## config.mk

```make
export PLATFORM = asap7
export DESIGN_NAME = n_divider_flat
export DESIGN_NICKNAME = d
export VERILOG_FILES = /design/src/rtl/n_divider_if.sv /design/src/rtl/n_divider.sv /design/src/flat_wrapper.sv
export SDC_FILE = /design/constraint.sdc
export NUM_CORES = 1
export LEC_CHECK = 0
export ABC_AREA = 0
export BUFFER_PORTS_ARGS = -buffer_cell BUFx4_ASAP7_75t_R
export CORE_ASPECT_RATIO = 1.75
export CORE_MARGIN = 1.2
export CORE_UTILIZATION = 25
export CORNER = BC
export DETAILED_ROUTE_END_ITERATION = 10
export PLACE_DENSITY = 0.44
export SLEW_MARGIN = 15
export SYNTH_ARGS = -nofsm -noshare
export SYNTH_HDL_FRONTEND = slang
export SYNTH_SLANG_ARGS = --single-unit
```

## constraint.sdc

```tcl
# times in ps, capacitances in fF
create_clock -name clk -period 780 [get_ports clk]
set_clock_uncertainty 20 [all_clocks]
set_input_delay 117 -clock clk [delete_from_list [all_inputs] [get_ports clk]]
set_output_delay 117 -clock clk [all_outputs]
set_load 5 [all_outputs]
```

## src/rtl/n_divider_if.sv

```systemverilog
// ---------------------------------------------------------------------------
// n_divider_if
// Purpose : groups the ratio/feedback-clock pair of the DPLL feedback divider.
// Signals :
//   N    [7:0]  division ratio driven by the loop controller (0 = disabled)
//   out         divided feedback clock returned to the phase detector
// Modports:
//   master - loop controller side: drives N, observes out
//   slave  - divider side: reads N, drives out
// ---------------------------------------------------------------------------
interface n_divider_if;
    logic [7:0] N;
    logic       out;

    modport master (output N, input  out);
    modport slave  (input  N, output out);
endinterface

```

## src/rtl/n_divider.sv

```systemverilog
// ---------------------------------------------------------------------------
// n_divider
// Purpose : programmable integer clock divider for the DPLL feedback path.
//           Produces a registered square wave with a period of N clocks,
//           high for ceil(N/2) clocks at the start of each period.
// Ports   :
//   clk    system clock, all state changes on its rising edge
//   reset  synchronous, active-high; clears all state
//   div    n_divider_if.slave (N in, out out)
// Build option:
//   NDIV_SYNC_LOAD_EN defined   - N is sampled only while idle and at the
//                                 terminal count, so a period is never
//                                 shortened or stretched by an N change.
//   NDIV_SYNC_LOAD_EN undefined - the active ratio tracks N every edge;
//                                 terminal count and high length use the
//                                 live N, and N = 0 goes idle immediately.
// ---------------------------------------------------------------------------
module n_divider (
    input  logic         clk,
    input  logic         reset,
    n_divider_if.slave   div
);

    logic [7:0] cnt_q, cnt_d;   // position within the current period
    logic [7:0] np_q,  np_d;    // active ratio, 0 = idle
    logic       out_q, out_d;   // registered divided clock

    logic [8:0] cnt_inc;        // cnt + 1, widened for the high-length compare
    logic [8:0] hi;             // ceil(ratio/2), 9 bits so 255 gives 128
    logic       term;           // terminal count reached this cycle

    assign cnt_inc = {1'b0, cnt_q} + 9'd1;

`ifdef NDIV_SYNC_LOAD_EN
    logic [7:0] np_m1;

    assign np_m1 = np_q - 8'd1;
    assign hi    = ({1'b0, np_q} + 9'd1) >> 1;
    assign term  = (cnt_q == np_m1);

    always_comb begin
        cnt_d = cnt_q;
        np_d  = np_q;
        out_d = out_q;
        if ((np_q == 8'd0) || term) begin
            // Period boundary (or idle): the only place N is sampled.
            cnt_d = 8'd0;
            np_d  = div.N;
            out_d = (div.N != 8'd0);
        end else begin
            cnt_d = cnt_q + 8'd1;
            out_d = (cnt_inc < hi);
        end
    end
`else
    logic [8:0] n_m1;

    // n_m1 is only meaningful when N != 0; the N == 0 case is handled first.
    assign n_m1 = {1'b0, div.N} - 9'd1;
    assign hi   = ({1'b0, div.N} + 9'd1) >> 1;
    assign term = ({1'b0, cnt_q} >= n_m1);

    always_comb begin
        cnt_d = cnt_q;
        np_d  = div.N;          // active ratio follows N on every edge
        out_d = out_q;
        if ((np_q == 8'd0) || (div.N == 8'd0) || term) begin
            // Idle, forced idle, or a boundary (possibly cut short by a
            // shrinking N): restart the period with the live ratio.
            cnt_d = 8'd0;
            out_d = (div.N != 8'd0);
        end else begin
            cnt_d = cnt_q + 8'd1;
            out_d = (cnt_inc < hi);
        end
    end
`endif

    always_ff @(posedge clk) begin
        if (reset) begin
            cnt_q <= 8'd0;
            np_q  <= 8'd0;
            out_q <= 1'b0;
        end else begin
            cnt_q <= cnt_d;
            np_q  <= np_d;
            out_q <= out_d;
        end
    end

    assign div.out = out_q;

endmodule

```

## src/flat_wrapper.sv

```systemverilog
// flat-port wrapper written by rule: the top's interface ports become plain ports
module n_divider_flat 
  (clk, reset, div_N, div_out);
  n_divider_if div_i ();
  input  logic clk;
  input  logic reset;
  input wire logic [$bits(div_i.N)-1:0] div_N;
  output wire logic [$bits(div_i.out)-1:0] div_out;
  assign div_i.N = div_N;
  assign div_out = div_i.out;
  n_divider u_core (.clk(clk), .reset(reset), .div(div_i));
endmodule
```

### Word-level counts from Yosys, hierarchy flattened

Index checks and enable logic that the tools add are counted.

| cells by class | value |
|---|---|
| reductions and logical operators | 6 |
| add/sub/neg operators | 4 |
| multiplexer cells | 1 |
| $lt $le $gt $ge | 2 |

Operators with widths:

| cell | number |
|---|---|
| adder 8 x 1 -> 9 bit, second input constant | 2 |
| zero test 8 bit | 2 |
| >= comparator 8 x 9 -> 1 bit | 1 |
| less-than comparator 9 x 8 -> 1 bit | 1 |
| subtractor 8 x 1 -> 9 bit, second input constant | 1 |
| adder 8 x 1 -> 8 bit, second input constant | 1 |
| nonzero test 8 bit | 1 |
| logical OR 1 bit | 2 |
| OR reduction 2 bit | 1 |
| 2-to-1 mux 1 bit | 1 |

| storage, ports and cells | value |
|---|---|
| output and inout bits | 1 |
| register bits after elaboration | 17 |
| word-level logic and storage cells | 16 |

### Logic depth before layout (Yosys ltp)

Gate-level depths: netlist of run 1.

| depth | value |
|---|---|
| depth in word-level cells | 4 |
| depth in mapped cells | 9 |
| gate-level depth less buffers | 7 |

### Worst setup path after synthesis of run 1

Ideal clock, no wire load.

| timing path | value |
|---|---|
| path type | input-to-reg |
| start point | in div_N[4] |
| end point | reg u_core.cnt_q[3] |
| setup time | 11.0 ps |
| path slack | 446.3 ps |
| required time | 749.0 ps |
| arrival | 302.6 ps |
| stages on the path | 9 |
| path through | OR5x1 -> BUFx6f -> OR3x2 -> XNOR2x1 -> OR4x1 -> OA211x2 -> BUFx6f -> NAND2x2 -> NOR2x1 |

| on the way | value |
|---|---|
| cells in the longest elaborated chain, start to end | 4 |

RTL lines:

| item | line | source |
|---|---|---|
| start, declared | flat_wrapper.sv:7 | `input wire logic [$bits(div_i.N)-1:0] div_N;` |
| subtractor 8 x 1 -> 9 bit / zero test 8 bit (equally long branches) | n_divider.sv:59, n_divider.sv:67 |  |
| >= comparator 8 x 9 -> 1 bit / logical OR 1 bit (equally long branches) | n_divider.sv:61, n_divider.sv:67 |  |
| logical OR 1 bit * | n_divider.sv:67 | `if ((np_q == 8'd0) \|\| (div.N == 8'd0) \|\| term) begin` |
| OR reduction 2 bit (no line) * | n/a |  |
| end signal, assigned | n_divider.sv:85 | `cnt_q <= cnt_d;` |
| end, declared | n_divider.sv:24 | `logic [7:0] cnt_q, cnt_d;` |

Every way passes the cells marked *; elsewhere a longest branch is shown, timed or not.
A chain may end at the register's enable or synchronous reset.

### Final worst setup path of run 1

| timing path | value |
|---|---|
| start point | in div_N[2] |
| end point | reg u_core.cnt_q[4] |

The elaborated chain is that of the path after synthesis.

==> reports/results.ini, run 1 <==
[synth]
yosysTopAreaCellShare_pct = 25.9
synth_async_sr_flop_share_pct = 0
syn_nets = 164
syn_avg_cell_area_um2 = 0.124
yosysTopAreaCell = DFFHQNx1
ys_seq_area_share_pct = 25.9
synth_seq_cells = 17
yosysWarnings = 1
synth_area_um2 = 19.1
dominantRegCellSynth = DFFHQNx1
synth_area_leaders = DFFHQNx1, XNOR2x2, AND2x2
synth_cell_type_count = 32
synthCells = 154

[detailed_routing]
via_count = 1278
drcViolationCount = 0
drtIter0Drc = 16
wire_per_inst_um = 1.64
postRouteAntennaNets = 0
drt_first_pass_iters = 2
routed_wl_um = 393
via_per_inst = 5.35

[worst_setup_path]
cp.arrival_ps = 339
criticalPathCategory = in2reg
required_ps = 796
cp_max_fo = 12
start_kind = primary input
cp-end-kind = flip-flop

[clocking]
cts_tree = built
cts_max_level = 1
postCtsSetupRepairBufs = 0
cts_buffer_depth = 2
ctsHoldBuffers = 0
root_buffer = BUFx4
numCtsBuffers = 3
cts_sinks = 17
cts_resized = 0
clock_latency_ps = 38
clkTransAtPathRegs_ps = 14

[floorplanning]
fp.coreArea_um2 = 74.1
rows = 42
num_io_pins = 11
die_x_um = 9.01
start_util_pct = 25.8
die_height_um = 14.0
dieArea_um2 = 126

[grt]
grt_usage_pct = 4.02
grt_pass1_vias = 1302
grt_start_max_net_pins = 16
grt_pass1_wl_um = 621
gr-total-overflow = 0

[sta]
hold_viol_final = 0
min_period_ps = 323
fin_crit_sh_pct = 41.4
setup_tns_ps = 0
rsz0062_at_grt = false
worstMarginPinSlew_ps = 86.5
timing.slew.headroom_pct = 73.0
max_freq_mhz = 3090
setup_viol = 0
report.final.slew_viol_count = 0

[cells_and_area]
num_antenna_cells = 0
fin_nets = 166
fillers = 367
syn_to_final_growth_pct = 14.4
drive_above_1_share_pct = 43.9

[placement]
port_buffers = 10
post-dp-hpwl_um = 325
gp_congestion = 0.561

[flow_run]
drv_cap = 0

[power]
vdd_drop_max_mv = 0.888
p_per_area_nw_per_um2 = 3510
p_total_mw = 0.0768
p_leak_nw = 13.5

[status]
outcome = finished, final reports clean

[hold_path]
min_path_type = reg2reg

[cell usage after synthesis (3+ instances only)]
| cell type | instances |
|---|---|
| AND2x2 | 13 |
| AND3x1 | 10 |
| AO21x1 | 7 |
| BUFx2 | 11 |
| DFFHQNx1 | 17 |
| INVx1 | 13 |
| MAJx2 | 5 |
| NAND2x1 | 3 |
| NOR2x1 | 6 |
| OA211x2 | 7 |
| OA21x2 | 8 |
| OAI21x1 | 5 |
| OR3x1 | 7 |
| OR4x1 | 4 |
| XNOR2x2 | 10 |
| XOR2x2 | 5 |
[placed cells by master (no fill, tap or decap), types with 2 or more instances in the layout]
| master | count |
|---|---|
| AND2x2 | 13 |
| AND3x1 | 10 |
| AND4x1 | 2 |
| AND5x1 | 2 |
| AO21x1 | 7 |
| AOI211x1 | 2 |
| AOI21x1 | 2 |
| BUFx4 | 13 |
| DFFHQNx1 | 17 |
| INVx1 | 13 |
| MAJx2 | 5 |
| NAND2x1 | 3 |
| NOR2x1 | 6 |
| OA211x2 | 7 |
| OA21x2 | 8 |
| OAI21x1 | 5 |
| OR2x2 | 2 |
| OR3x1 | 7 |
| OR4x1 | 4 |
| OR5x1 | 2 |
| XNOR2x2 | 10 |
| XOR2x2 | 5 |
[routing by layer]
| metal | track usage (%) | wire length (um) | vias up | part of all wire (%) |
|---|---|---|---|---|
| M7 | 0 | 0 | - | 0 |
| M6 | 0 | 0 | 0 | 0 |
| M5 | 1.78 | 16 | 0 | 4.1 |
| M4 | 0.435 | 8 | 11 | 2.0 |
| M3 | 10.4 | 244 | 41 | 62 |
| M2 | 6.27 | 124 | 692 | 32 |
| M1 | - | - | 534 | - |
[state kept, by name (all words and copies together) (netlist names)]
name            count
u_core.div.out      1
u_core.cnt_q        8
u_core.np_q         8
[layout make-up]
cell class	count	area [um2]	share of cell area, %
multi-input combinational	111	12.5	57.2
clock buffer	4	0.379	1.73
timing repair buffer	10	1.02	4.66
tap	84	2.45	11.2
inverter	13	0.569	2.60
sequential	17	4.96	22.6
[worst paths after layout]
kind / start / to / slack (ps) / cells past startpoint
worst max-delay path: div_N[2] / u_core.cnt_q[4] / 457 / 8
worst min-delay path: u_core.cnt_q[0] / u_core.cnt_q[0] / 41 / 1
worst min register to register: u_core.cnt_q[0] / u_core.cnt_q[0] / 41 / 1
worst max register to register: u_core.cnt_q[0] / u_core.div.out / 502 / 7
[through the flow]
stage / hold slack [ps] / std cells / area, um2 / setup slack, ps / utilization (%)
floorplan: 34.6 / 154 / 19.1 / 446 / -
finish: 41.1 / 239 / 21.9 / 457 / 29.6
global route: 44.6 / 239 / 21.9 / 450 / 29.6
global placement: 41.0 / 235 / 21.5 / 412 / 29.0
CTS: 42.3 / 239 / 21.9 / 458 / 29.6
detailed placement: 41.6 / 235 / 21.5 / 410 / 29.0
[worst max-delay path, stage by stage]
cell     delay [ps]
BUFx4            22
OR5x1            52
OR3x2            36
XNOR2x1          19
OR4x1            24
OA211x2          38
NAND2x2          16
NOR2x1           12
[logic make-up after synthesis]
| family | share of synthesized area (%) |
|---|---|
| DFF | 25.9 |
| AOI/OAI and AO/OA | 22.0 |
| xor gates and xnor gates | 13.5 |
| buffers and inverters | 8.68 |
| and+or+nand+nor | 26.5 |
| adders and majority gates | 3.43 |
[power breakdown]
group / switching, mW / leakage, nW / total (mW) / internal (mW)
registers: 0.00168 / 2.74 / 0.0360 / 0.0343
logic: 0.00896 / 10.5 / 0.0197 / 0.0107
clock network: 0.0103 / 0.272 / 0.0212 / 0.0109
total: 0.0209 / 13.5 / 0.0768 / 0.0559
No activity file was read; power rests on OpenSTA's default activity.
==> run 2, diff against run 1 <==
- PLACE_DENSITY: 0.44 -> 0.45
- clock period: 780 -> 290 ps (I/O delays scaled with it)
==> reports/results.ini, run 2 (synthesis results as in run 1) <==
[detailed_routing]
wire_per_inst_um = 1.63  ; -0.84%
drtIter0Drc = 22  ; +6
drcViolationCount = 0  ; unchanged
drt_first_pass_iters = 2  ; unchanged
via_per_inst = 5.38  ; +0.64%
routed_wl_um = 406  ; +3.3%
via_count = 1340  ; +4.9%
postRouteAntennaNets = 0  ; unchanged

[sta]
final.setup.worst_slack_ps = 24.0  ; -433 ps
hold_viol_final = 0  ; unchanged
setup_viol = 0  ; unchanged
min_period_ps = 266
worstMarginPinSlew_ps = 81.3  ; -5.18 ps
fin_hold_ws_ps = 6.65  ; -34.5 ps
timing.slew.headroom_pct = 74.6  ; +1.6 points
setup_tns_ps = 0  ; unchanged
report.final.slew_viol_count = 0  ; unchanged
fin_crit_sh_pct = 91.7
rsz0062_at_grt = false
max_freq_mhz = 3760

[clocking]
cts_tree = built
cts_buffer_depth = 2  ; unchanged
root_buffer = BUFx4
cts_sinks = 17  ; unchanged
cts_resized = 0  ; unchanged
postCtsSetupRepairBufs = 0  ; unchanged
clkTransAtPathRegs_ps = 15  ; about the same
ctsHoldBuffers = 0  ; unchanged
clock_latency_ps = 38  ; about the same
numCtsBuffers = 3  ; unchanged
cts_max_level = 1  ; unchanged

[worst_setup_path]
cp.arrival_ps = 272  ; -67 ps
criticalPathCategory = reg2reg
reg2reg_to = u_core.div.out
start_kind = flip-flop
worst-r2r-cell-count = 7  ; unchanged
crit_path_top_delay_cell = OR5x1
regToRegStartpoint = u_core.cnt_q[3]
crit_chain = OR5x1 -> OR3x1 -> NAND2x1 -> OA211x2 -> OA211x2 -> OAI21x1 -> OAI22x1
cp_max_fo = 5  ; -7
r2r_slack_ps = 24  ; -478 ps
required_ps = 296  ; -500 ps
critPathMostFrequentCell = OA211x2
cp_slowest_stage_delay_ps = 51  ; about the same
cp-end-kind = flip-flop

[grt]
use_m4_pct = 0.469  ; +0.033 points
grt-busiest-layer = M3
grt_pass1_vias = 1332  ; +2.3%
grt_pass1_wl_um = 649  ; +4.5%
gr-total-overflow = 0  ; unchanged
m2_usage_pct = 7.25  ; +0.98 points
grt_start_max_net_pins = 16  ; unchanged
grt_usage_pct = 4.13  ; +0.11 points
grt_util_m3_pct = 10.3  ; -0.097 points

[cells_and_area]
syn_to_final_growth_pct = 19.0
regArea_um2 = 4.96  ; unchanged
drive_above_1_share_pct = 47.3  ; +3.4 points
fin_nets = 176  ; +6.0%
fillers = 380  ; +3.5%
final_cells = 249  ; +4.2%
multiInputGateArea_um2 = 12.5  ; unchanged
layout.cells.most_common_list = DFFHQNx1, INVx1, AND2x2, BUFx4
mostFrequentLayoutCell = DFFHQNx1
num_antenna_cells = 0  ; unchanged

[placement]
dp_cells = 245  ; +4.3%
post-dp-hpwl_um = 334  ; +2.9%
dpl_worst_slack_ps = 6.38  ; -404 ps
port_buffers = 10  ; unchanged
gp_congestion = 0.478  ; -15%

[flow_run]
drv_cap = 0  ; unchanged

[floorplanning]
fp.coreArea_um2 = 74.1  ; unchanged
start_util_pct = 25.8  ; unchanged
rows = 42  ; unchanged
die_height_um = 14.0  ; unchanged
dieArea_um2 = 126  ; unchanged
num_io_pins = 11  ; unchanged
die_x_um = 9.01  ; unchanged

[hold_path]
hp-start = reset
min_path_type = in2reg
hold_depth = 3  ; +2
whs_endpoint = u_core.div.out

[power]
p_per_area_nw_per_um2 = 9270  ; +160%
vdd_drop_max_mv = 1.82  ; +110%
p_leak_nw = 14.4  ; +7.0%

[status]
outcome = finished, final reports clean

run 2: where the power goes:
group          total [mW]  leakage, nW  internal [mW]  switching, mW
clock              0.0568        0.272         0.0292         0.0276
sequential         0.0938         2.74         0.0922        0.00161
combinational      0.0605         11.4         0.0326         0.0278
run 2: routing by layer:
layer  up-vias  routed length [um]
M7           -                   0
M6           0                   0
M5           0                   9
M4           7                  13
M3          33                 243
M2         745                 139
M1         555                   -
run 2: cell type report:
cell class                      count  area share [%]
Multi-Input combinational cell    111            55.0
Sequential cell                    17            21.8
Tap cell                           84            10.8
Timing Repair Buffer               20            8.32
Inverter                           13            2.50
Clock buffer                        4            1.66
run 2: metrics by stage:
step / power [mW] / utilization [%] / cell area (um2)
4_1_cts: 0.212 / 30.7 / 22.8
6_report: 0.211 / 30.7 / 22.8
5_1_grt: 0.217 / 30.7 / 22.8
3_5_place_dp: 0.158 / 30.2 / 22.4
3_3_place_gp: 0.157 / 30.2 / 22.4
2_1_floorplan: 0.145 / - / 19.1
run 2: worst max-delay path by stage:
stage	start	endpoint	slack, ps
after floorplan	div_N[4]	u_core.cnt_q[3]	30
after global placement	div_N[4]	u_core.div.out	10
after detailed placement	div_N[4]	u_core.cnt_q[2]	6
after CTS	u_core.cnt_q[3]	u_core.div.out	27
after global routing	u_core.cnt_q[3]	u_core.div.out	20
final	u_core.cnt_q[3]	u_core.div.out	24
run 2: worst max-delay path: cells and delay by family (launching register included):
kind	cells	cell delay (ps)
DFF	1	49
AOI/OAI and AO/OA	4	69
and+or+nand+nor	3	114
==> run 3, diff against run 2 <==
- CELL_PAD_IN_SITES_DETAIL_PLACEMENT: unset -> 2
- CELL_PAD_IN_SITES_GLOBAL_PLACEMENT: unset -> 2
- PLACE_DENSITY: 0.45 -> 0.61
==> reports/results.ini, run 3 (synthesis results as in run 1) <==
[placement]
post-dp-hpwl_um = 374  ; +12%
port_buffers = 10  ; unchanged
gp_congestion = 0.485  ; +1.5%
dpl_cell_area_um2 = 22.4  ; unchanged
dpl_worst_slack_ps = 4.22  ; -2.15 ps

[floorplanning]
dieArea_um2 = 126  ; unchanged
fp.coreArea_um2 = 74.1  ; unchanged
rows = 42  ; unchanged
num_io_pins = 11  ; unchanged
start_util_pct = 25.8  ; unchanged
die_height_um = 14.0  ; unchanged
die_x_um = 9.01  ; unchanged

[hold_path]
min_path_type = in2reg
hold_depth = 3  ; unchanged
whs_endpoint = u_core.div.out
hp-start = reset

[worst_setup_path]
reg2reg_to = u_core.div.out
r2r_slack_ps = 29  ; +5 ps
critPathMostFrequentCell = OA211x2
criticalPathCategory = reg2reg
cp_slowest_stage_delay_ps = 49  ; -2 ps
critPathBufInv = 0  ; unchanged
required_ps = 298  ; +2 ps
cp_max_fo = 5  ; unchanged
cpLargestDelayFamily = simple AND/OR/NAND/NOR gates
regToRegStartpoint = u_core.cnt_q[3]
crit_path_top_delay_cell = OR5x1
cp-end-kind = flip-flop
worst-r2r-cell-count = 7  ; unchanged
cp.arrival_ps = 269  ; -3 ps
crit_chain = OR5x1 -> OR3x1 -> NAND2x1 -> OA211x2 -> OA211x2 -> OAI21x1 -> OAI22x1
start_kind = flip-flop

[sta]
final.setup.worst_slack_ps = 28.5  ; +4.50 ps
worstMarginPinSlew_ps = 82.7  ; +1.42 ps
timing.slew.headroom_pct = 74.1  ; -0.44 points
setup_tns_ps = 0  ; unchanged
rsz0062_at_grt = false
min_period_ps = 261  ; -4.50 ps
setup_viol = 0  ; unchanged
report.final.slew_viol_count = 0  ; unchanged
fin_crit_sh_pct = 90.2  ; -1.6 points
hold_viol_final = 0  ; unchanged
max_freq_mhz = 3820  ; +1.7%

[clocking]
clkTransAtPathRegs_ps = 15  ; about the same
postCtsSetupRepairBufs = 0  ; unchanged
ctsHoldBuffers = 0  ; unchanged
numCtsBuffers = 3  ; unchanged
cts_resized = 0  ; unchanged
root_buffer = BUFx4
clock_latency_ps = 37  ; about the same
cts_sinks = 17  ; unchanged
cts_max_level = 1  ; unchanged
cts_buffer_depth = 2  ; unchanged
cts_tree = built

[detailed_routing]
drcViolationCount = 0  ; unchanged
postRouteAntennaNets = 0  ; unchanged
via_count = 1353  ; +0.97%
drt_first_pass_iters = 2  ; unchanged
via_per_inst = 5.43  ; +0.97%
wire_per_inst_um = 1.76  ; +8.1%
drtIter0Drc = 15  ; -32%
routed_wl_um = 439  ; +8.1%

[flow_run]
drv_cap = 0  ; unchanged

[cells_and_area]
syn_to_final_growth_pct = 19.0  ; unchanged
num_antenna_cells = 0  ; unchanged
fin_nets = 176  ; unchanged
mostFrequentLayoutCell = DFFHQNx1
layout.cells.most_common_list = DFFHQNx1, INVx1, AND2x2, BUFx4
drive_above_1_share_pct = 47.3  ; unchanged
fillers = 428  ; +13%
final_cell_area_um2 = 22.8  ; unchanged

[power]
p_per_area_nw_per_um2 = 9240  ; -0.27%
p_leak_nw = 14.4  ; unchanged
p_total_mw = 0.211  ; -0.27%
vdd_drop_max_mv = 1.68  ; -8.0%

[grt]
grt_usage_pct = 4.56  ; +0.43 points
grt_pass1_vias = 1423  ; +6.8%
grt_pass1_wl_um = 714  ; +10%
gr-total-overflow = 0  ; unchanged
grt_start_max_net_pins = 16  ; unchanged

[status]
outcome = finished, final reports clean

-- run 3: final cells by class --
type                       instances  area [um2]  area share (%)
timing repair buffer              20        1.90            8.32
clock buffer                       4       0.379            1.66
multi-input combinational        111        12.5            55.0
tap                               84        2.45            10.8
inverter                          13       0.569            2.50
sequential                        17        4.96            21.8
-- run 3: how the worst max path moves through the flow --
stage                          startpoint               to  slack, ps  cells after the start
final                     u_core.cnt_q[3]   u_core.div.out         29                      7
after global routing      u_core.cnt_q[3]   u_core.div.out         21                      7
after global placement           div_N[4]   u_core.div.out         10                      9
after detailed placement         div_N[4]  u_core.cnt_q[0]          4                      8
after floorplan                  div_N[4]  u_core.cnt_q[3]         30                      9
after CTS                 u_core.cnt_q[3]   u_core.div.out         29                      7
-- run 3: metal layers --
layer | wire length, um | up-vias | GRT usage (%) | share of wire (%)
M6 | 0 | 0 | 0 | 0
M1 | - | 555 | - | -
M4 | 7 | 7 | 0.535 | 1.6
M5 | 9 | 0 | 1.48 | 2.1
M7 | 0 | - | 0 | 0
M2 | 145 | 768 | 7.58 | 33
M3 | 276 | 23 | 11.8 | 63
-- run 3: worst min-delay path: stages --
cell     delay, ps
BUFx4           15
AO21x1          11
OAI22x1          6
-- run 3: through the flow --
stage               std cells  hold slack (ps)  util [%]
CTS                       249             6.44      30.7
detailed placement        245             37.3      30.2
finish                    249             6.81      30.7
global route              249             6.95      30.7
global placement          245             36.4      30.2
floorplan                 154             26.5         -
-- run 3: report_power, final --
group / total (mW) / internal [mW] / leakage [nW] / switching, mW
Clock: 0.0554 / 0.0292 / 0.272 / 0.0262
Combinational: 0.0611 / 0.0326 / 11.4 / 0.0284
Sequential: 0.0940 / 0.0923 / 2.74 / 0.00175
